**src/rtl/result_drain_sched.sv**
```systemverilog
`default_nettype none
// ============================================================================
// Module   : result_drain_sched
// Brief    : Waits for every enabled core to report done, then streams one
//            result word per enabled core in ascending core order.
// Revision : 1.0 - initial release
// ============================================================================
module result_drain_sched #(
    parameter int CORENUM = 16,
    parameter int DW      = 32
) (
    input  logic                  clk,
    input  logic                  rst,
    input  logic                  start,
    input  logic [CORENUM-1:0]    core_en,
    input  logic [CORENUM-1:0]    core_done,
    input  logic [CORENUM*DW-1:0] core_data,
    input  logic                  dst_ready,
    output logic                  dst_valid,
    output logic [DW-1:0]         dst_data,
    output logic                  dst_last,
    output logic                  busy,
    output logic                  err
);

    localparam int PW = (CORENUM > 1) ? $clog2(CORENUM) : 1;

    typedef enum logic [1:0] {
        S_IDLE    = 2'd0,
        S_COLLECT = 2'd1,
        S_DRAIN   = 2'd2
    } state_t;

    state_t               state_q;
    logic [CORENUM-1:0]   en_mask_q;
    logic [CORENUM-1:0]   done_keep_q;
    logic [PW-1:0]        ptr_q;
    logic                 valid_q;
    logic [DW-1:0]        data_q;
    logic                 last_q;
    logic                 err_q;

    logic [DW-1:0]        words [CORENUM];
    logic [CORENUM-1:0]   done_merge_d;
    logic [PW-1:0]        low_idx_d;
    logic [PW-1:0]        high_idx_d;
    logic [PW-1:0]        next_idx_d;

    generate
        for (genvar gi = 0; gi < CORENUM; gi++) begin : g_words
            assign words[gi] = core_data[gi*DW +: DW];
        end
    endgenerate

    assign done_merge_d = done_keep_q | (core_done & en_mask_q);

    // Priority encoders over the latched mask: lowest, highest and next-above-ptr.
    always_comb begin
        low_idx_d  = '0;
        high_idx_d = '0;
        next_idx_d = '0;
        for (int i = CORENUM - 1; i >= 0; i--) begin
            if (en_mask_q[i]) begin
                low_idx_d = PW'(i);
                if (i > int'(ptr_q)) begin
                    next_idx_d = PW'(i);
                end
            end
        end
        for (int i = 0; i < CORENUM; i++) begin
            if (en_mask_q[i]) begin
                high_idx_d = PW'(i);
            end
        end
    end

    always_ff @(posedge clk) begin
        if (rst) begin
            state_q     <= S_IDLE;
            en_mask_q   <= '0;
            done_keep_q <= '0;
            ptr_q       <= '0;
            valid_q     <= 1'b0;
            data_q      <= '0;
            last_q      <= 1'b0;
            err_q       <= 1'b0;
        end else begin
            case (state_q)
                S_IDLE: begin
                    if (start && (core_en != '0)) begin
                        en_mask_q   <= core_en;
                        done_keep_q <= '0;
                        state_q     <= S_COLLECT;
                    end
                end
                S_COLLECT: begin
                    done_keep_q <= done_merge_d;
                    if (start) begin
                        err_q <= 1'b1;
                    end
                    if (done_merge_d == en_mask_q) begin
                        state_q <= S_DRAIN;
                        ptr_q   <= low_idx_d;
                        valid_q <= 1'b1;
                        data_q  <= words[low_idx_d];
                        last_q  <= (low_idx_d == high_idx_d);
                    end
                end
                S_DRAIN: begin
                    // A second done from an enabled core means it restarted mid-job.
                    if (start || ((core_done & en_mask_q) != '0)) begin
                        err_q <= 1'b1;
                    end
                    if (valid_q && dst_ready) begin
                        if (last_q) begin
                            valid_q <= 1'b0;
                            last_q  <= 1'b0;
                            state_q <= S_IDLE;
                        end else begin
                            ptr_q  <= next_idx_d;
                            data_q <= words[next_idx_d];
                            last_q <= (next_idx_d == high_idx_d);
                        end
                    end
                end
                default: begin
                    state_q <= S_IDLE;
                end
            endcase
        end
    end

    assign dst_valid = valid_q;
    assign dst_data  = data_q;
    assign dst_last  = last_q;
    assign busy      = (state_q != S_IDLE);
    assign err       = err_q;

endmodule
`default_nettype wire

```
**config.mk**
```make
export PLATFORM = asap7
export DESIGN_NAME = result_drain_sched
export DESIGN_NICKNAME = d
export VERILOG_FILES = /design/src/rtl/result_drain_sched.sv
export SDC_FILE = /design/constraint.sdc
export NUM_CORES = 1
export LEC_CHECK = 0
export BUFFER_PORTS_ARGS = -buffer_cell BUFx2_ASAP7_75t_R
export CAP_MARGIN = 20
export CORE_ASPECT_RATIO = 1.25
export CORE_MARGIN = 1
export CORE_UTILIZATION = 45
export CORNER = BC
export DETAILED_ROUTE_END_ITERATION = 8
export PLACE_DENSITY_LB_ADDON = 0.05
export SLEW_MARGIN = 20
export SYNTH_ARGS = -nofsm -noshare
export SYNTH_HDL_FRONTEND = slang
export SYNTH_SLANG_ARGS = --single-unit
```
**constraint.sdc**
```tcl
# times in ps, capacitances in fF
create_clock -name clk -period 290 [get_ports clk]
set_input_delay 14.5 -clock clk [delete_from_list [all_inputs] [get_ports clk]]
set_output_delay 14.5 -clock clk [all_outputs]
set_load 10 [all_outputs]
```
**asap7_excerpts/config.mk**
```make
# Excerpt of asap7/config.mk
# The design's config.mk overrides what is set with ?=.
export DONT_USE_CELLS          = *x1p*_ASAP7* *xp*_ASAP7*
export DONT_USE_CELLS          += SDF* ICG*
export IO_PLACER_H             ?= M4
export IO_PLACER_V             ?= M5
export PLACE_DENSITY ?= 0.60
export MIN_ROUTING_LAYER       ?= M2
export MIN_CLK_ROUTING_LAYER   ?= M4
export MAX_ROUTING_LAYER       ?= M7
```
**asap7_excerpts/tech.lef**
```lef
# Excerpt of asap7/lef/asap7_tech_1x_201209.lef
LAYER M1
  TYPE ROUTING ;
  DIRECTION VERTICAL ;
  PITCH 0.036 ;
  WIDTH 0.018 ;
END M1
LAYER M2
  TYPE ROUTING ;
  DIRECTION HORIZONTAL ;
  WIDTH 0.018 ;
  PITCH 0.045 0.036 ;
END M2
LAYER M3
  TYPE ROUTING ;
  DIRECTION VERTICAL ;
  PITCH 0.036 ;
  WIDTH 0.018 ;
END M3
LAYER M4
  TYPE ROUTING ;
  DIRECTION HORIZONTAL ;
  PITCH 0.048 ;
  WIDTH 0.024 ;
END M4
LAYER M5
  TYPE ROUTING ;
  DIRECTION VERTICAL ;
  PITCH 0.048 ;
  WIDTH 0.024 ;
END M5
LAYER M6
  TYPE ROUTING ;
  DIRECTION HORIZONTAL ;
  PITCH 0.064 ;
  WIDTH 0.032 ;
END M6
LAYER M7
  TYPE ROUTING ;
  DIRECTION VERTICAL ;
  PITCH 0.064 ;
  WIDTH 0.032 ;
  TYPE ROUTING ;
  DIRECTION VERTICAL ;
END M7
# Excerpt of asap7/lef/asap7sc7p5t_28_R_1x_220121a.lef
SITE asap7sc7p5t
  CLASS CORE ;
  SIZE 0.054 BY 0.270 ;
END asap7sc7p5t
```
**asap7_excerpts/setRC.tcl**
```tcl
# Excerpt of asap7/setRC.tcl
# kohm/um and fF/um, for estimates until the routed wires are extracted.
set_layer_rc -layer M2 -resistance 4.62311E-02 -capacitance 1.84542E-01
set_layer_rc -layer M3 -resistance 3.63251E-02 -capacitance 1.53955E-01
set_layer_rc -layer M4 -resistance 2.03083E-02 -capacitance 1.89434E-01
set_layer_rc -layer M5 -resistance 1.93005E-02 -capacitance 1.71593E-01
set_layer_rc -layer M6 -resistance 1.18619E-02 -capacitance 1.76146E-01
set_layer_rc -layer M7 -resistance 1.25311E-02 -capacitance 1.47030E-01
set_wire_rc -signal -resistance 3.23151E-02 -capacitance 1.73323E-01
set_wire_rc -clock -resistance 5.13971E-02 -capacitance 1.44549E-01
```
**asap7_excerpts/cells.lib**
```liberty
/* An excerpt, not the whole library; the values are those that the flow read. It holds, for a
   selection of cell families, the type with the most instances after synthesis (run 1). Some cells
   of the worst setup path after synthesis (run 1) are included. Delay tables are given for some
   arcs of that path. Further tables are examples, with their first few index points only. All files
   have the units and conditions of the first. Everything else is left out. */
/* asap7/lib/NLDM/asap7sc7p5t_AO_RVT_FF_nldm_211120.lib.gz */
library (asap7sc7p5t_AO_RVT_FF_nldm_211120) {
  delay_model : table_lookup;
  capacitive_load_unit (1,ff);
  leakage_power_unit : "1pW";
  time_unit : "1ps";
  voltage_unit : "1V";
  input_threshold_pct_fall : 50;
  input_threshold_pct_rise : 50;
  nom_temperature : 0;
  nom_voltage : 0.77;
  output_threshold_pct_fall : 50;
  output_threshold_pct_rise : 50;
  slew_lower_threshold_pct_fall : 10;
  slew_lower_threshold_pct_rise : 10;
  slew_upper_threshold_pct_fall : 90;
  slew_upper_threshold_pct_rise : 90;
  operating_conditions (PVT_0P77V_0C) {
    process : 1;
    temperature : 0;
    voltage : 0.77;
  }
  power_lut_template (power_template_7x7_x1) {
    variable_1 : input_transition_time;
    variable_2 : total_output_net_capacitance;
  }
  cell (AO21x1_ASAP7_75t_R) {
    area : 0.08748;
    leakage_power () {
      value : 82.0151;
    }
    pin (Y) {
      direction : output;
      function : "(A1 * A2) + (B)";
      internal_power () {
        related_pin : "B";
        when : "(!A1 * !A2)";
        rise_power (power_template_7x7_x1) {
          index_1 ("5, 10, 20");
          index_2 ("0.72, 1.44");
          values ( \
            "0.124563, 0.130423", \
            "0.118582, 0.123404", \
            "0.11508, 0.119451" \
          );
        }
      }
    }
    pin (A1) {
      direction : input;
      capacitance : 0.620008;
    }
    pin (A2) {
      direction : input;
      capacitance : 0.634173;
    }
    pin (B) {
      direction : input;
      capacitance : 0.634463;
    }
  }
}
/* asap7/lib/NLDM/asap7sc7p5t_INVBUF_RVT_FF_nldm_220122.lib.gz */
library (asap7sc7p5t_INVBUF_RVT_FF_nldm_211120) {
  lu_table_template (delay_template_7x7_x1) {
    variable_1 : input_net_transition;
    variable_2 : total_output_net_capacitance;
  }
  cell (BUFx2_ASAP7_75t_R) {
    area : 0.0729;
    leakage_power () {
      value : 86.9786;
    }
    pin (Y) {
      direction : output;
      function : "A";
      timing () {
        related_pin : "A";
        timing_sense : positive_unate;
        timing_type : combinational;
        cell_rise (delay_template_7x7_x1) {
          index_1 ("5, 10, 20, 40, 80, 160, 320");
          index_2 ("1.44, 2.88, 5.76, 11.52, 23.04, 46.08, 92.16");
          values ( \
            "12.833, 15.1458, 19.2469, 27.0069, 42.2618, 72.6543, 133.354", \
            "14.375, 16.6819, 20.7855, 28.5441, 43.7948, 74.1835, 134.892", \
            "17.1077, 19.4002, 23.4934, 31.2509, 46.5124, 76.8973, 137.61", \
            "20.8177, 23.184, 27.2907, 35.1222, 50.3904, 80.7705, 141.482", \
            "25.6039, 28.1015, 32.3042, 40.0777, 55.4388, 85.8452, 146.558", \
            "31.6728, 34.398, 38.8072, 46.5747, 61.8341, 92.0182, 152.527", \
            "38.4882, 41.6179, 46.4592, 54.3858, 69.8277, 100.137, 160.306" \
          );
        }
      }
    }
    pin (A) {
      direction : input;
      capacitance : 0.577042;
    }
  }
}
/* asap7/lib/NLDM/asap7sc7p5t_OA_RVT_FF_nldm_211120.lib.gz */
library (asap7sc7p5t_OA_RVT_FF_nldm_211120) {
  power_lut_template (power_template_7x7_x1) {
    variable_1 : input_transition_time;
    variable_2 : total_output_net_capacitance;
  }
  cell (OA21x2_ASAP7_75t_R) {
    area : 0.10206;
    leakage_power () {
      value : 118.393;
    }
    pin (Y) {
      direction : output;
      function : "(A1 * B) + (A2 * B)";
      internal_power () {
        related_pin : "B";
        when : "(!A1 * A2)";
        rise_power (power_template_7x7_x1) {
          index_1 ("5, 10");
          index_2 ("1.44, 2.88");
          values ( \
            "0.2211, 0.231332", \
            "0.215092, 0.224645" \
          );
        }
      }
    }
    pin (A1) {
      direction : input;
      capacitance : 0.618357;
    }
    pin (A2) {
      direction : input;
      capacitance : 0.64849;
    }
    pin (B) {
      direction : input;
      capacitance : 0.636321;
    }
  }
}
/* asap7/lib/NLDM/asap7sc7p5t_SIMPLE_RVT_FF_nldm_211120.lib.gz */
library (asap7sc7p5t_SIMPLE_RVT_FF_nldm_250407) {
  lu_table_template (delay_template_7x7) {
    variable_1 : input_net_transition;
    variable_2 : total_output_net_capacitance;
  }
  cell (NOR3x1_ASAP7_75t_R) {
    area : 0.16038;
    pin (Y) {
      direction : output;
      function : "(!A * !B * !C)";
      timing () {
        related_pin : "C";
        timing_sense : negative_unate;
        timing_type : combinational;
        cell_fall (delay_template_7x7) {
          index_1 ("5, 10, 20, 40, 80, 160, 320");
          index_2 ("0.72, 1.44, 2.88, 5.76, 11.52, 23.04, 46.08");
          values ( \
            "9.46702, 11.3355, 14.909, 21.8087, 35.3605, 62.1878, 115.78", \
            "10.9553, 12.8397, 16.4296, 23.3485, 36.9095, 63.7837, 117.33", \
            "13.9144, 15.9371, 19.5794, 26.5266, 40.0999, 66.9701, 120.523", \
            "18.2195, 20.7894, 25.2913, 32.9213, 46.5685, 73.4591, 127.014", \
            "24.1915, 27.4813, 33.2726, 43.1563, 59.2209, 86.4875, 140.026", \
            "32.654, 36.8477, 44.2819, 57.0853, 78.0129, 111.281, 166.194", \
            "45.3002, 50.6553, 60.1457, 76.5479, 103.762, 147.212, 215.181" \
          );
        }
      }
    }
    pin (A) {
      direction : input;
      capacitance : 1.43523;
    }
    pin (B) {
      direction : input;
      capacitance : 1.39649;
    }
    pin (C) {
      direction : input;
      capacitance : 1.3572;
    }
  }
}
/* asap7/lib/NLDM/asap7sc7p5t_SEQ_RVT_FF_nldm_220123.lib */
library (asap7sc7p5t_SEQ_RVT_FF_nldm_220123) {
  lu_table_template (delay_template_7x7) {
    variable_1 : input_net_transition;
    variable_2 : total_output_net_capacitance;
  }
  cell (DFFHQNx1_ASAP7_75t_R) {
    area : 0.2916;
    pin (QN) {
      direction : output;
      function : "IQN";
      timing () {
        related_pin : "CLK";
        timing_sense : non_unate;
        timing_type : rising_edge;
        cell_rise (delay_template_7x7) {
          index_1 ("5, 10, 20, 40, 80, 160, 320");
          index_2 ("0.72, 1.44, 2.88, 5.76, 11.52, 23.04, 46.08");
          values ( \
            "33.7549, 37.0862, 42.5329, 51.6495, 67.6078, 98.0141, 158.312", \
            "35.3278, 38.6193, 44.0722, 53.2093, 69.1807, 99.5755, 159.863", \
            "37.8917, 41.225, 46.6707, 55.7888, 71.7458, 102.15, 162.447", \
            "41.5975, 44.9369, 50.3807, 59.4977, 75.4545, 105.863, 166.15", \
            "46.4214, 49.7606, 55.2055, 64.3239, 80.2705, 110.691, 170.977", \
            "52.6827, 56.0193, 61.4665, 70.5944, 86.5556, 116.977, 177.287", \
            "60.1412, 63.481, 68.9239, 78.0464, 94.0076, 124.42, 184.711" \
          );
        }
      }
    }
    pin (CLK) {
      direction : input;
      capacitance : 0.52201;
    }
    pin (D) {
      direction : input;
      capacitance : 0.62135;
    }
    ff (IQN,IQNN) {
      clocked_on : "CLK";
      next_state : "!D";
    }
  }
}
```
* After elaboration in Yosys (flattened, before gate mapping)
Cells that the tools add are included.
** Storage, ports and cells
- Register bits :: 73
- Output and inout port bits :: 36
- Logic and storage cells :: 150
** Operators by class
- Order comparisons :: 17
- Equality and inequality tests :: 12
- Muxes and demuxes :: 93
- Bitwise operators :: 4
- Reductions and logical operators :: 16
** Operators by type and width (count)
- $bmux W32 S4 :: 2
- $mux W4 :: 63
- $mux W32 :: 7
- $pmux W32 S2 :: 1
- $gt A4 B4 Y1 const A :: 8
- $pmux W16 S2 :: 1
- $reduce_bool A16 Y1 :: 2
- $and A16 B16 Y16 :: 1
- $eq A16 B16 Y1 :: 1
- $gt A3 B4 Y1 const A :: 4
- $mux W16 :: 1
- $or A16 B16 Y16 :: 1
- $ne A2 B2 Y1 const B :: 7
- $reduce_and A4 Y1 :: 3
- $ge A5 B5 Y1 const B :: 2
- $not A4 Y5 :: 2
- $mux W1 :: 9
- $eq A4 B4 Y1 :: 2
- $gt A2 B4 Y1 const A :: 2
- $mux W2 :: 4
- $pmux W4 S2 :: 1
- $pmux W1 S2 :: 3
- $pmux W2 S3 :: 1
- $reduce_and A3 Y1 :: 2
- 8 further kinds :: 12

* Depth between registers and ports, before layout
Gate-level depths: netlist (run 1).
- Depth in word-level cells :: 38
- Gate-level depth with buffers :: 14

* Worst setup path before layout (run 1)
OpenSTA, ideal clock, no wires.
- Path kind :: register to register
- Start point :: reg en_mask_q[13]
- End point :: reg data_q[22] (netlist: dst_data[22])
- Data arrival time :: 289.5 ps
- Slack :: -13.6 ps
- Stages on the path, launching flop included :: 13
- Buffers on the path :: 2
- Period minus slack after synthesis :: 303.6 ps
- Cell sequence :: DFFHQNx1 > AND2x2 > OA21x2 > OA211x2 > OR3x1 > AND2x2 > BUFx2 > BUFx2 > AOI211x1 > OA33x2 > NAND2x1 > NOR3x1 > AOI211x1
** On the way
- Longest elaborated chain between the ends :: 32
- Elaborated cells on any way between the ends :: 56
** Ends and longest elaborated chain
- from (decl) :: line 35 : logic [CORENUM-1:0] en_mask_q;
- from (signal assigned) :: line 91 : en_mask_q <= core_en;
- $mux W4 :: line 63 : if (en_mask_q[i]) begin
- $mux W4 :: line 65 : if (i > int'(ptr_q)) begin
- $mux W4 :: line 63
- $mux W4 :: line 65
- $mux W4 :: line 63
- $mux W4 :: line 65
- $mux W4 :: line 63
- $mux W4 :: line 65
- (+15 left out)
- $mux W4 :: line 65
- $mux W4 :: line 63
- $not A4 Y5 (implied by the code) :: line 121 : data_q <= words[next_idx_d];
- $bmux W32 S4 :: line 121
- $mux W32 (implied by the code) (2 in series) :: line 121
- $mux W32 :: line 115 : if (last_q) begin
- $mux W32 :: line 114 : if (valid_q && dst_ready) begin
- $pmux W32 S2 :: line 88 : case (state_q)
- to (signal assigned) :: line 105 : data_q <= words[low_idx_d];
- to (signal assigned) :: line 121
- to (decl) :: line 39 : logic [DW-1:0] data_q;
Parallel ways exist; a longest one is shown, timed or not. The select of a mux whose other input is x is not followed.
A chain may end at the register's enable or synchronous reset.

* Worst setup path after layout (run 1)
- Start point :: reg ptr_q[0]
- End point :: reg data_q[22] (netlist: dst_data[22])
** On the way
- Longest elaborated chain between the ends :: 38
- Elaborated cells on any way between the ends :: 52
** Ends and longest elaborated chain
- from (decl) :: line 37 : logic [PW-1:0] ptr_q;
- from (signal assigned) :: line 103 : ptr_q <= low_idx_d;
- from (signal assigned) :: line 120 : ptr_q <= next_idx_d;
- $gt A4 B4 Y1 :: line 65
- $mux W4 :: line 65
- $mux W4 :: line 63
- $mux W4 :: line 65
- $mux W4 :: line 63
- $mux W4 :: line 65
- $mux W4 :: line 63
- $mux W4 :: line 65
- (+21 left out)
- $mux W4 :: line 65
- $mux W4 (*) :: line 63
- $not A4 Y5 (implied by the code) (*) :: line 121
- $bmux W32 S4 (*) :: line 121
- $mux W32 (implied by the code) (*) (2 in series) :: line 121
- $mux W32 (*) :: line 115
- $mux W32 (*) :: line 114
- $pmux W32 S2 (*) :: line 88
Every way passes the cells marked *; elsewhere a longest branch is shown, timed or not. The select of a mux whose other input is x is not followed.

* Use of the excerpt's cells after synthesis (run 1)
** Instances and area
- OA21x2 :: count 271, total area 27.658 sq um
- AO21x1 :: count 244, total area 21.345 sq um
- BUFx2 :: count 242, total area 17.642 sq um
- DFFHQNx1 :: count 73, total area 21.287 sq um
- NOR3x1 :: count 30, total area 4.811 sq um
- other types (39) :: count 1342, total area 149.241 sq um
- all cells :: count 2202, total area 241.984 sq um

* Cell delays on the worst setup path before layout (run 1)
OpenSTA, ideal clock, no wires.
** Start of the path
- Path kind :: register to register
- Clock arrival at the launching flip-flop :: 0.0 ps
** Arc by arc
- DFFHQNx1 :: arc CLK -> QN, edge in and out rise -> rise, input transition 0.0 ps, fanout 8, output load 5.14 fF, arc delay 48.1 ps, arrival at the output 48.1 ps
- AND2x2 :: arc B -> Y, edge in and out rise -> rise, input transition 38.5 ps, fanout 2, output load 1.74 fF, arc delay 22.5 ps, arrival at the output 70.6 ps
- OA21x2 :: arc B -> Y, edge in and out rise -> rise, input transition 10.1 ps, fanout 1, output load 0.54 fF, arc delay 15.6 ps, arrival at the output 86.2 ps
- OA211x2 :: arc A1 -> Y, edge in and out rise -> rise, input transition 6.9 ps, fanout 2, output load 1.95 fF, arc delay 20.9 ps, arrival at the output 107.1 ps
- OR3x1 :: arc B -> Y, edge in and out rise -> rise, input transition 12.1 ps, fanout 5, output load 3.38 fF, arc delay 19.7 ps, arrival at the output 126.8 ps
- AND2x2 :: arc A -> Y, edge in and out rise -> rise, input transition 22.2 ps, fanout 7, output load 4.04 fF, arc delay 21.9 ps, arrival at the output 148.7 ps
- BUFx2 :: arc A -> Y, edge in and out rise -> rise, input transition 16.3 ps, fanout 10, output load 5.85 fF, arc delay 22.6 ps, arrival at the output 171.4 ps
- BUFx2 :: arc A -> Y, edge in and out rise -> rise, input transition 20.3 ps, fanout 10, output load 9.81 fF, arc delay 29.0 ps, arrival at the output 200.4 ps
- AOI211x1 :: arc A2 -> Y, edge in and out rise -> fall, input transition 32.0 ps, fanout 1, output load 0.55 fF, arc delay 17.8 ps, arrival at the output 218.1 ps
- OA33x2 :: arc A2 -> Y, edge in and out fall -> fall, input transition 20.1 ps, fanout 1, output load 1.08 fF, arc delay 31.6 ps, arrival at the output 249.8 ps
- NAND2x1 :: arc B -> Y, edge in and out fall -> rise, input transition 11.1 ps, fanout 2, output load 2.41 fF, arc delay 12.9 ps, arrival at the output 262.7 ps
- NOR3x1 :: arc C -> Y, edge in and out rise -> fall, input transition 23.7 ps, fanout 1, output load 0.98 fF, arc delay 15.5 ps, arrival at the output 278.2 ps
- AOI211x1 :: arc B -> Y, edge in and out fall -> rise, input transition 16.6 ps, fanout 1, output load 0.62 fF, arc delay 11.3 ps, arrival at the output 289.5 ps
** At the end point
- Data arrival time :: 289.5 ps
- Data required time :: 275.9 ps
- Slack :: -13.6 ps

==> results of run 1 <==
Yosys cell counts, types with 2 or more instances:
| cell type | instances | area, µm² |
|---|---|---|
| NOR2x1 | 35 | 3.06 |
| AND2x2 | 36 | 3.15 |
| AO32x1 | 24 | 2.80 |
| XNOR2x2 | 2 | 0.321 |
| OAI22x1 | 2 | 0.292 |
| OA211x2 | 213 | 24.8 |
| AOI211x1 | 177 | 31.0 |
| INVx1 | 76 | 3.32 |
| OA21x2 | 271 | 27.7 |
| AOI22x1 | 10 | 1.46 |
| AND3x1 | 192 | 16.8 |
| AO22x1 | 13 | 1.71 |
| NAND3x1 | 2 | 0.321 |
| NOR3x1 | 30 | 4.81 |
| OR4x1 | 30 | 3.06 |
| AO21x1 | 244 | 21.3 |
| OA22x2 | 5 | 0.729 |
| OR2x2 | 6 | 0.525 |
| BUFx4f | 6 | 0.700 |
| AO221x1 | 52 | 7.58 |
| DFFHQNx1 | 73 | 21.3 |
| AND5x1 | 2 | 0.233 |
| OA33x2 | 53 | 7.73 |
| BUFx6f | 4 | 0.583 |
| BUFx2 | 242 | 17.6 |
| NAND2x1 | 56 | 4.90 |
| INVx2 | 2 | 0.117 |
| AND4x1 | 9 | 0.919 |
| OAI21x1 | 79 | 9.21 |
| AND2x4 | 3 | 0.437 |
| OR5x1 | 3 | 0.350 |
| OR3x1 | 195 | 17.1 |
| BUFx3 | 31 | 2.71 |
| AOI21x1 | 14 | 1.63 |
sequential cells by signal (all words and copies together), names as in the netlist:
register,count
done_keep_q,16
dst_last,1
dst_valid,1
dst_data,32
err,1
ptr_q,4
en_mask_q,16
state_q,2
kinds of logic (layout without fill, tap and decap cells):
family / Yosys count / after routing / share of synthesized area
xor gates and xnor gates: 2 / 2 / 0.00133
DFF: 73 / 73 / 0.0880
buffers and inverters: 361 / 1088 / 0.104
and+or+nand+nor: 601 / 605 / 0.231
AOI/OAI and AO/OA: 1164 / 1165 / 0.576
adders and majority gates: 1 / 1 / 0.000542
metal layers:
layer,vias up,global-route usage,part of all wire
M7,-,0,0
M6,0,0,0.00043
M5,6,0.0783,0.065
M4,593,0.0690,0.17
M3,3713,0.423,0.47
M2,15600,0.442,0.29
M1,10100,-,-
report_power, final:
group | switching, mW | internal (mW) | total (mW)
combinational | 4.15 | 4.02 | 8.16
sequential | 0.0470 | 0.495 | 0.542
clock | 0.185 | 0.198 | 0.383
total | 4.38 | 4.71 | 9.09
what timing repair did:
item / 4_1_cts / 5_1_grt
hold buffers: 54 / 4
hold endpoints to repair: 45 / 4
setup buffers: 22 / 18
gates resized for setup: 82 / 43
gates cloned: 6 / 14
pin swaps: 35 / 53
endpoints found under the setup margin: 32 / 33
layout make-up:
type / count / share of cell area
Sequential cell: 73 / 0.0664
Inverter: 78 / 0.0108
Multi-Input combinational cell: 1773 / 0.620
Clock buffer: 11 / 0.00635
Clock inverter: 4 / 0.00132
Tap cell: 190 / 0.0172
Timing Repair Buffer: 995 / 0.278
final timing paths:
kind                                     start  cells after the start            to
worst max-delay path                  ptr_q[0]                     13  dst_data[22]
worst min-delay path            core_data[107]                      4  dst_data[11]
worst max register to register        ptr_q[0]                     13  dst_data[22]
worst min register to register     dst_data[4]                      2   dst_data[4]
worst max-delay path: stages, from the launching register on:
cell and delay [ps]:
DFFHQNx1 38, BUFx6f 18, OR3x1 24, AND3x2 17
OR3x1 24, BUFx3 15, AOI21x1 9, OA211x2 29
BUFx12f 18, OA21x2 25, OR3x1 16, OAI21x1 10
OA33x2 26, AOI211x1 12
==> flow_summary.ini, run 1 <==
[run_status]
status = complete, but fails checks
violations = negative setup slack

[worst_setup_path]
path_max_fanout = 34
worstSetupStartpointType = register
reg2reg_setup_slack_ps = -22
cp.arrival_ps = 347
critPathCaptureType = register
worst-setup-path-type = register to register
critPathRequiredTime_ps = 325

[global_route]
grt_max_degree = 45
grtUsageTotal = 0.208
grt.overflow.total = 0
grt_pass1_wl_um = 16000
grt_pass1_vias = 26300

[logic_synthesis]
synth_ff_type = DFFHQNx1
ys_async_sr_fraction = 0
yosys_warnings = 1
synth.avg_cell_area_um2 = 0.110
synth_nets = 2750
ys_ff_latch = 73
yosysSeqAreaShare = 0.0880
syn_inst = 2202
synth_area_um2 = 242
synth_cell_types = 44

[final_layout]
fin_nets = 3478
multi_input_area_um2 = 199
post-route-util = 0.605
final_common_cell = BUFx2
diodes = 0
stdcell_area_um2 = 321
mostFrequentLayoutCells = BUFx2 (645), OA21x2 (272), AO21x1 (244), OA211x2 (213), OR3x1 (193)
layout-drive-gt1-share = 0.566
syn2layout_area_growth_pct = 32.7
layoutNonFillerInstCount = 3124
regArea_um2 = 21.3
fillers = 3090

[detailed_routing]
wl_m4_um = 1960
num_vias = 30000
routed_via_density = 9.60
firstDrtPassIters = 6
dr_wl_m3_um = 5520
drcViolationCount = 0
drtAntennaViolNets = 0
drtIter0Drc = 963
wl_m2_um = 3440
drt_wl_total_um = 11700
wl_per_cell_um = 3.74

[clock_network]
clk_latency_ps = 47
cts_tree = done
clockRootBuffer = BUFx8
htree_levels = 3
clk_pin_slew_worst_paths_ps = 17
clockBufferDepth = 2
clock_sinks = 73
numCtsBuffers = 9

[place]
place_inst = 2992
dp_hpwl_um = 8830
io_buffers = 583
routabilityCongestion = 0.669
dp_slack_ps = -25.0
placed_cell_area_um2 = 303

[sta]
finalSetupViolations = 32
timing.hold.ws_ps = 1.49
finalCritPeriodShare = 1.08
drv_slew = 0
finalClockSkew_ps = 4.35
worst_slew_pin_slew_ps = 164
slew_headroom = 0.487
hold_viol = 0
fin_ws_ps = -22.1
setup_tns_ps = -538
rsz0062_at_grt = yes
period_needed_ps = 312
max_freq_ghz = 3.20

[power_and_ir_drop]
p_leak_nw = 209
power.total_mw = 9.09
vdd_drop_max_uv = 9960
powerDensity_mw_per_mm2 = 28300

[die]
design.die.area_um2 = 635
initial_core_util = 0.456
rows = 95
die_w_um = 22.7
die_y_um = 27.9
core_region_area_um2 = 530
ioPinCount = 584

[worst_hold_path]
hp-class = input port to register

[run]
drv_cap = 0
Note: power is estimated with default switching activity, not from simulation.
==> run 2, diff against run 1 <==
--- a/config.mk
+++ b/config.mk
@@ -9,10 +9,10 @@
 export CAP_MARGIN = 20
 export CORE_ASPECT_RATIO = 1.25
 export CORE_MARGIN = 1
-export CORE_UTILIZATION = 45
+export CORE_UTILIZATION = 49
 export CORNER = BC
 export DETAILED_ROUTE_END_ITERATION = 8
-export PLACE_DENSITY_LB_ADDON = 0.05
+export PLACE_DENSITY = 0.8
 export SLEW_MARGIN = 20
 export SYNTH_ARGS = -nofsm -noshare
 export SYNTH_HDL_FRONTEND = slang
==> flow_summary.ini, run 2 (same netlist as run 1, synthesis figures left out) <==
[run_status]
status = complete, but fails checks
violations = negative setup slack

[worst_setup_path]
critPathCaptureType = register
r2r_end = dst_data[1]
cp_slowest_stage_delay_ps = 43
setup.worst_path.end = dst_data[1]
critPathTopFamily = simple AND/OR/NAND/NOR gates
worstSetupStartpointType = register
path_depth = 12
reg2reg_setup_slack_ps = -36
path_cells = BUFx6f -> OR3x1 -> AND3x2 -> OR3x1 -> AO21x2 -> AND2x4 -> BUFx12f -> OR4x1 -> OA211x2 -> OA211x2 -> OA21x2 -> OA21x2
reg2reg_depth = 12
worst-setup-path-type = register to register
path_max_fanout = 40
reg2reg_from = ptr_q[2]
worstPathBufferInverterCount = 2
cp.arrival_ps = 369
startpoint = ptr_q[2]
slowest_stage = DFFHQNx1
critPathRequiredTime_ps = 334

[place]
routabilityCongestion = 0.700
dp_hpwl_um = 8740
place_inst = 2966
io_buffers = 583
placed_cell_area_um2 = 301

[detailed_routing]
wl_per_cell_um = 3.71
wl_m4_um = 2540
drt_wl_total_um = 11400
drcViolationCount = 0
wl_m2_um = 2780
dr_wl_m3_um = 5040
firstDrtPassIters = 5
routed_via_density = 9.95
drtAntennaViolNets = 0
drtIter0Drc = 1039
num_vias = 30700

[worst_hold_path]
hp-class = input port to register

[global_route]
grt_max_degree = 41
grt_pass1_vias = 27000
grt_pass1_wl_um = 15900
grt.overflow.total = 0
grtUsageTotal = 0.218

[clock_network]
htree_levels = 3
cts_tree = done
clk_latency_ps = 46
clk_pin_slew_worst_paths_ps = 18
clockRootBuffer = BUFx8
clock_sinks = 73
clockBufferDepth = 2
numCtsBuffers = 9

[sta]
rsz0062_at_grt = yes
max_freq_ghz = 3.07
finalCritPeriodShare = 1.12
fin_ws_ps = -35.7
timing.hold.ws_ps = 0.768
finalClockSkew_ps = 2.87
hold_viol = 0
finalSetupViolations = 34
drv_slew = 0
slew_headroom = 0.448
worst_slew_pin_slew_ps = 177
period_needed_ps = 326

[final_layout]
layoutNonFillerInstCount = 3080
syn2layout_area_growth_pct = 30.8
largest_reg_flops = 32
layout-drive-gt1-share = 0.556
final_common_cell = BUFx2
fin_nets = 3441
stdcell_area_um2 = 317
diodes = 0
mostFrequentLayoutCells = BUFx2 (640), OA21x2 (271), AO21x1 (241), OA211x2 (213), OR3x1 (193)
fillers = 2480

[die]
die_w_um = 21.9
ioPinCount = 584
design.die.area_um2 = 587
die_y_um = 26.8
initial_core_util = 0.497
core_region_area_um2 = 487
rows = 91

[power_and_ir_drop]
sequentialPowerShare = 0.061
p_leak_nw = 203
netSwitchingFraction = 0.484
pwr-share-clk = 0.045
powerDensity_mw_per_mm2 = 28300
power.total_mw = 8.97
internal_power_mw = 4.62
p_switching_mw = 4.34
vdd_drop_max_uv = 10600
p_comb_frac = 0.894

[run]
drv_cap = 0
==> run 2: cell types whose count changed in the layout (fill, tap and decap cells not counted), sizes merged <==
cell / previous run / this run
AND2: 41 / 39
BUF: 1006 / 973
CKINVDC: 0 / 3
INV: 82 / 81
NAND2: 58 / 57
NOR3: 31 / 30
OA21: 272 / 271
==> run 2: through the flow <==
step            util  worst slack (ps)  TNS, ps
2_1_floorplan      -             -4.44    -26.3
3_3_place_gp   0.618             -22.2     -596
3_5_place_dp   0.618             -26.7     -705
4_1_cts        0.634             -20.5     -584
5_1_grt        0.650             -33.4     -957
6_report       0.650             -35.7     -857
==> run 2: area by class of cell <==
type                    instances  area, µm²  share of cell area
flip-flops and latches         73       21.3              0.0674
clock buffers                  10       2.01             0.00636
multi-input cells            1768        198               0.624
well taps                     182       5.31              0.0168
repair buffers                963       85.6               0.270
clock inverters                 6       1.28             0.00405
inverters                      78       3.46              0.0109
==> run 2: tightest hold or removal path: cells and delay by family <==
family | cells | cell delay, ps
buffers and inverters | 1 | 13
AOI/OAI and AO/OA | 3 | 34
==> run 2: power by group through the flow <==
stage	combinational (mW)	sequential, mW	clock, mW
floorplan	5.87	0.548	0
global placement	7.33	0.556	0
detailed placement	7.41	0.556	0
CTS	7.49	0.543	0.400
global route	8.11	0.547	0.413
finish	8.02	0.546	0.405
==> run 2: routing by layer <==
| metal | vias to the layer above | GRT usage | share of wire |
|---|---|---|---|
| M3 | 4687 | 0.417 | 0.44 |
| M7 | - | 0.00574 | 0.0021 |
| M5 | 44 | 0.110 | 0.089 |
| M1 | 10000 | - | - |
| M4 | 1025 | 0.107 | 0.22 |
| M2 | 14800 | 0.435 | 0.24 |
| M6 | 8 | 0.00245 | 0.0030 |
==> run 2: worst min-delay path by stage <==
| stage | startpoint | endpoint | slack [ps] | depth (start not counted) |
|---|---|---|---|---|
| floorplan | core_en[0] | en_mask_q[0] | 26 | 1 |
| global placement | core_en[4] | en_mask_q[4] | 38 | 2 |
| detailed placement | core_en[8] | en_mask_q[8] | 38 | 2 |
| CTS | core_en[14] | en_mask_q[14] | 0.06 | 3 |
| global route | core_en[12] | en_mask_q[12] | 0.3 | 3 |
| finish | core_data[351] | dst_data[31] | 0.8 | 4 |
==> run 2: repair_timing <==
action / in CTS / in global routing
cloned: 0 / 11
endpoints found under the setup margin: 32 / 33
hold buffers: 52 / 3
setup buffers: 2 / 31
hold endpoints to repair: 39 / 2
resized for setup: 19 / 57
pin swaps: 2 / 35
==> run 3, diff against run 2 <==
--- a/config.mk
+++ b/config.mk
@@ -5,12 +5,14 @@
 export SDC_FILE = /design/constraint.sdc
 export NUM_CORES = 1
 export LEC_CHECK = 0
+export ABC_AREA = 1
 export BUFFER_PORTS_ARGS = -buffer_cell BUFx2_ASAP7_75t_R
 export CAP_MARGIN = 20
 export CORE_ASPECT_RATIO = 1.25
 export CORE_MARGIN = 1
-export CORE_UTILIZATION = 49
+export CORE_UTILIZATION = 50
 export CORNER = BC
+export CTS_BUF_LIST = BUFx16f_ASAP7_75t_R
 export DETAILED_ROUTE_END_ITERATION = 8
 export PLACE_DENSITY = 0.8
 export SLEW_MARGIN = 20
==> flow_summary.ini, run 3 <==
[sta]
fin_ws_ps = -24.7
timing.hold.ws_ps = 2.68
worst_slew_pin_slew_ps = 160
rsz0062_at_grt = yes
finalSetupViolations = 32
finalClockSkew_ps = 5.98
hold_viol = 0
drv_slew = 0
slew_headroom = 0.501
period_needed_ps = 315
max_freq_ghz = 3.18
finalCritPeriodShare = 1.09

[logic_synthesis]
yosysMostFrequentCell = OAI21x1
synth_top_cell_by_area = OAI21x1
yosysSeqAreaShare = 0.0796
ys_ff_latch = 73
synth_area_um2 = 267
syn_inst = 2588
synthTopCellsByArea = OAI21x1 (26%), NOR2x1 (13%), AO21x1 (11%), AOI21x1 (10%), DFFHQNx1 (8.0%)
synth.avg_cell_area_um2 = 0.103
yosys_warnings = 1
synth_cell_types = 36
synth_nets = 3136
synth_ff_type = DFFHQNx1
synth.top_cell.area_share = 0.264
synth.cells.most_frequent = OAI21x1 (605), NOR2x1 (405), AO21x1 (334), AOI21x1 (231), OA21x2 (179)
ys_async_sr_fraction = 0

[die]
die_y_um = 27.8
design.die.area_um2 = 632
core_region_area_um2 = 529
initial_core_util = 0.505
rows = 95
ioPinCount = 584
die_w_um = 22.7

[worst_setup_path]
path_cells = INVx1 -> AO21x1 -> AOI21x1 -> OAI21x1 -> AOI21x1 -> OAI21x1 -> AOI21x1 -> OAI21x1 -> NAND2x2 -> INVx3 -> BUFx6f -> OA21x2 -> OAI21x1 -> NAND3x1 -> AOI21x1 -> AOI21x1
worstPathBufferInverterCount = 3
cp_slowest_stage_delay_ps = 46
worstSetupStartpointType = register
worst-setup-path-type = register to register
critPathRequiredTime_ps = 320
critPathCaptureType = register
path_max_fanout = 31
slowest_stage = DFFHQNx1
critPathTopFamily = compound AO/OA/AOI/OAI gates
path_common_cell = AOI21x1
cp.arrival_ps = 345

[detailed_routing]
routed_via_density = 8.49
firstDrtPassIters = 6
num_vias = 29700
wl_per_cell_um = 3.16
drt_wl_total_um = 11100
drtIter0Drc = 687
drtAntennaViolNets = 0
drcViolationCount = 0

[run_status]
status = complete, but fails checks
violations = negative setup slack

[final_layout]
layoutNonFillerInstCount = 3504
post-route-util = 0.653
layout-drive-gt1-share = 0.392
syn2layout_area_growth_pct = 29.2
diodes = 0
largest_reg_flops = 32
mostFrequentLayoutCells = BUFx2 (613), OAI21x1 (605), NOR2x1 (390), AO21x1 (333), AOI21x1 (231)
final_common_cell = BUFx2
fin_nets = 3857

[clock_network]
clockRootBuffer = BUFx16f
clockBufferDepth = 2
numCtsBuffers = 9
cts_tree = done
clock_sinks = 73
clk_pin_slew_worst_paths_ps = 13
htree_levels = 3
clk_latency_ps = 42

[global_route]
grt_pass1_vias = 27500
grt.overflow.total = 0
grtUsageTotal = 0.201
grt_max_degree = 42
grt_pass1_wl_um = 15600

[place]
dp_hpwl_um = 8900
io_buffers = 583
place_inst = 3420
routabilityCongestion = 0.657
dp_slack_ps = -26.6

[run]
drv_cap = 0

[worst_hold_path]
hp-class = input port to register
==> run 3: changes by cell type in the layout (fill, tap and decap cells not counted), moves of 28 or more <==
cell and delta:
OAI21x1 +526, NOR2x1 +357, AOI21x1 +217, OR3x1 -192
OA211x2 -183, AOI211x1 -175, AO21x1 +92, OA21x2 -92
INVx1 +61, AND3x1 -54, OA33x2 -53, AO221x1 -51
NOR3x1 -29, NAND3x1 +28
==> run 3: layout make-up <==
class                           instances  area [µm²]
Inverter                              153        7.29
Tap cell                              190        5.54
Clock inverter                          5       0.700
Fill cell                            2591         184
Clock buffer                           11        3.53
Timing Repair inverter                  1      0.0875
Sequential cell                        73        21.3
Multi-Input combinational cell       2107         219
Timing Repair Buffer                  964        88.0
==> run 3: final timing paths <==
path | start | to | slack, ps | depth (start not counted)
min reg2reg | dst_data[21] | dst_data[21] | 46 | 2
max | en_mask_q[13] | dst_data[24] | -25 | 16
min | core_en[13] | en_mask_q[13] | 3 | 3
max reg2reg | en_mask_q[13] | dst_data[24] | -25 | 16
==> run 3: what timing repair did <==
item | CTS | global route
setup buffers | 9 | 14
hold buffers | 30 | 0
gates cloned | 2 | 13
hold endpoints to repair | 17 | 0
setup endpoints to repair | 36 | 36
gates resized for setup | 40 | 77
pin swaps | 19 | 44
==> run 3: worst register-to-register path: stages, from the launching register on <==
cell      delay, ps
DFFHQNx1         46
INVx1            15
AO21x1           15
AOI21x1           8
OAI21x1          10
AOI21x1           9
OAI21x1          10
AOI21x1           9
OAI21x1          21
NAND2x2          17
INVx3            16
BUFx6f           20
OA21x2           57
OAI21x1          10
NAND3x1          15
AOI21x1          15
AOI21x1           9
==> run 3: metrics by stage <==
stage | TNS [ps] | instance area [µm²]
after floorplan | -10.7 | 267
after global placement | -557 | 329
after detailed placement | -702 | 329
after CTS | -486 | 339
after global routing | -864 | 345
final | -613 | 345
==> run 3: cell families (layout without fill, tap and decap cells) <==
group | after synthesis | after routing | share of synthesized area
buffers and inverters | 408 | 1134 | 0.108
AO/OA/AOI/OAI | 1397 | 1397 | 0.565
AND/OR/NAND/NOR | 694 | 694 | 0.239
XOR/XNOR | 16 | 16 | 0.00960
flip-flops | 73 | 73 | 0.0796
==> run 3: layer usage <==
layer | vias up | global-route usage | wire (µm) | part of all wire
M3 | 3514 | 0.415 | 5310 | 0.48
M7 | - | 0.00685 | 54 | 0.0049
M1 | 10500 | - | - | -
M5 | 18 | 0.109 | 1040 | 0.094
M4 | 709 | 0.0643 | 1900 | 0.17
M2 | 15000 | 0.389 | 2770 | 0.25
M6 | 10 | 0.000198 | 2 | 0.00018
Power of run 3 is not shown: default switching activity piles up to over one toggle a cycle in this logic, so the estimate is an artifact.
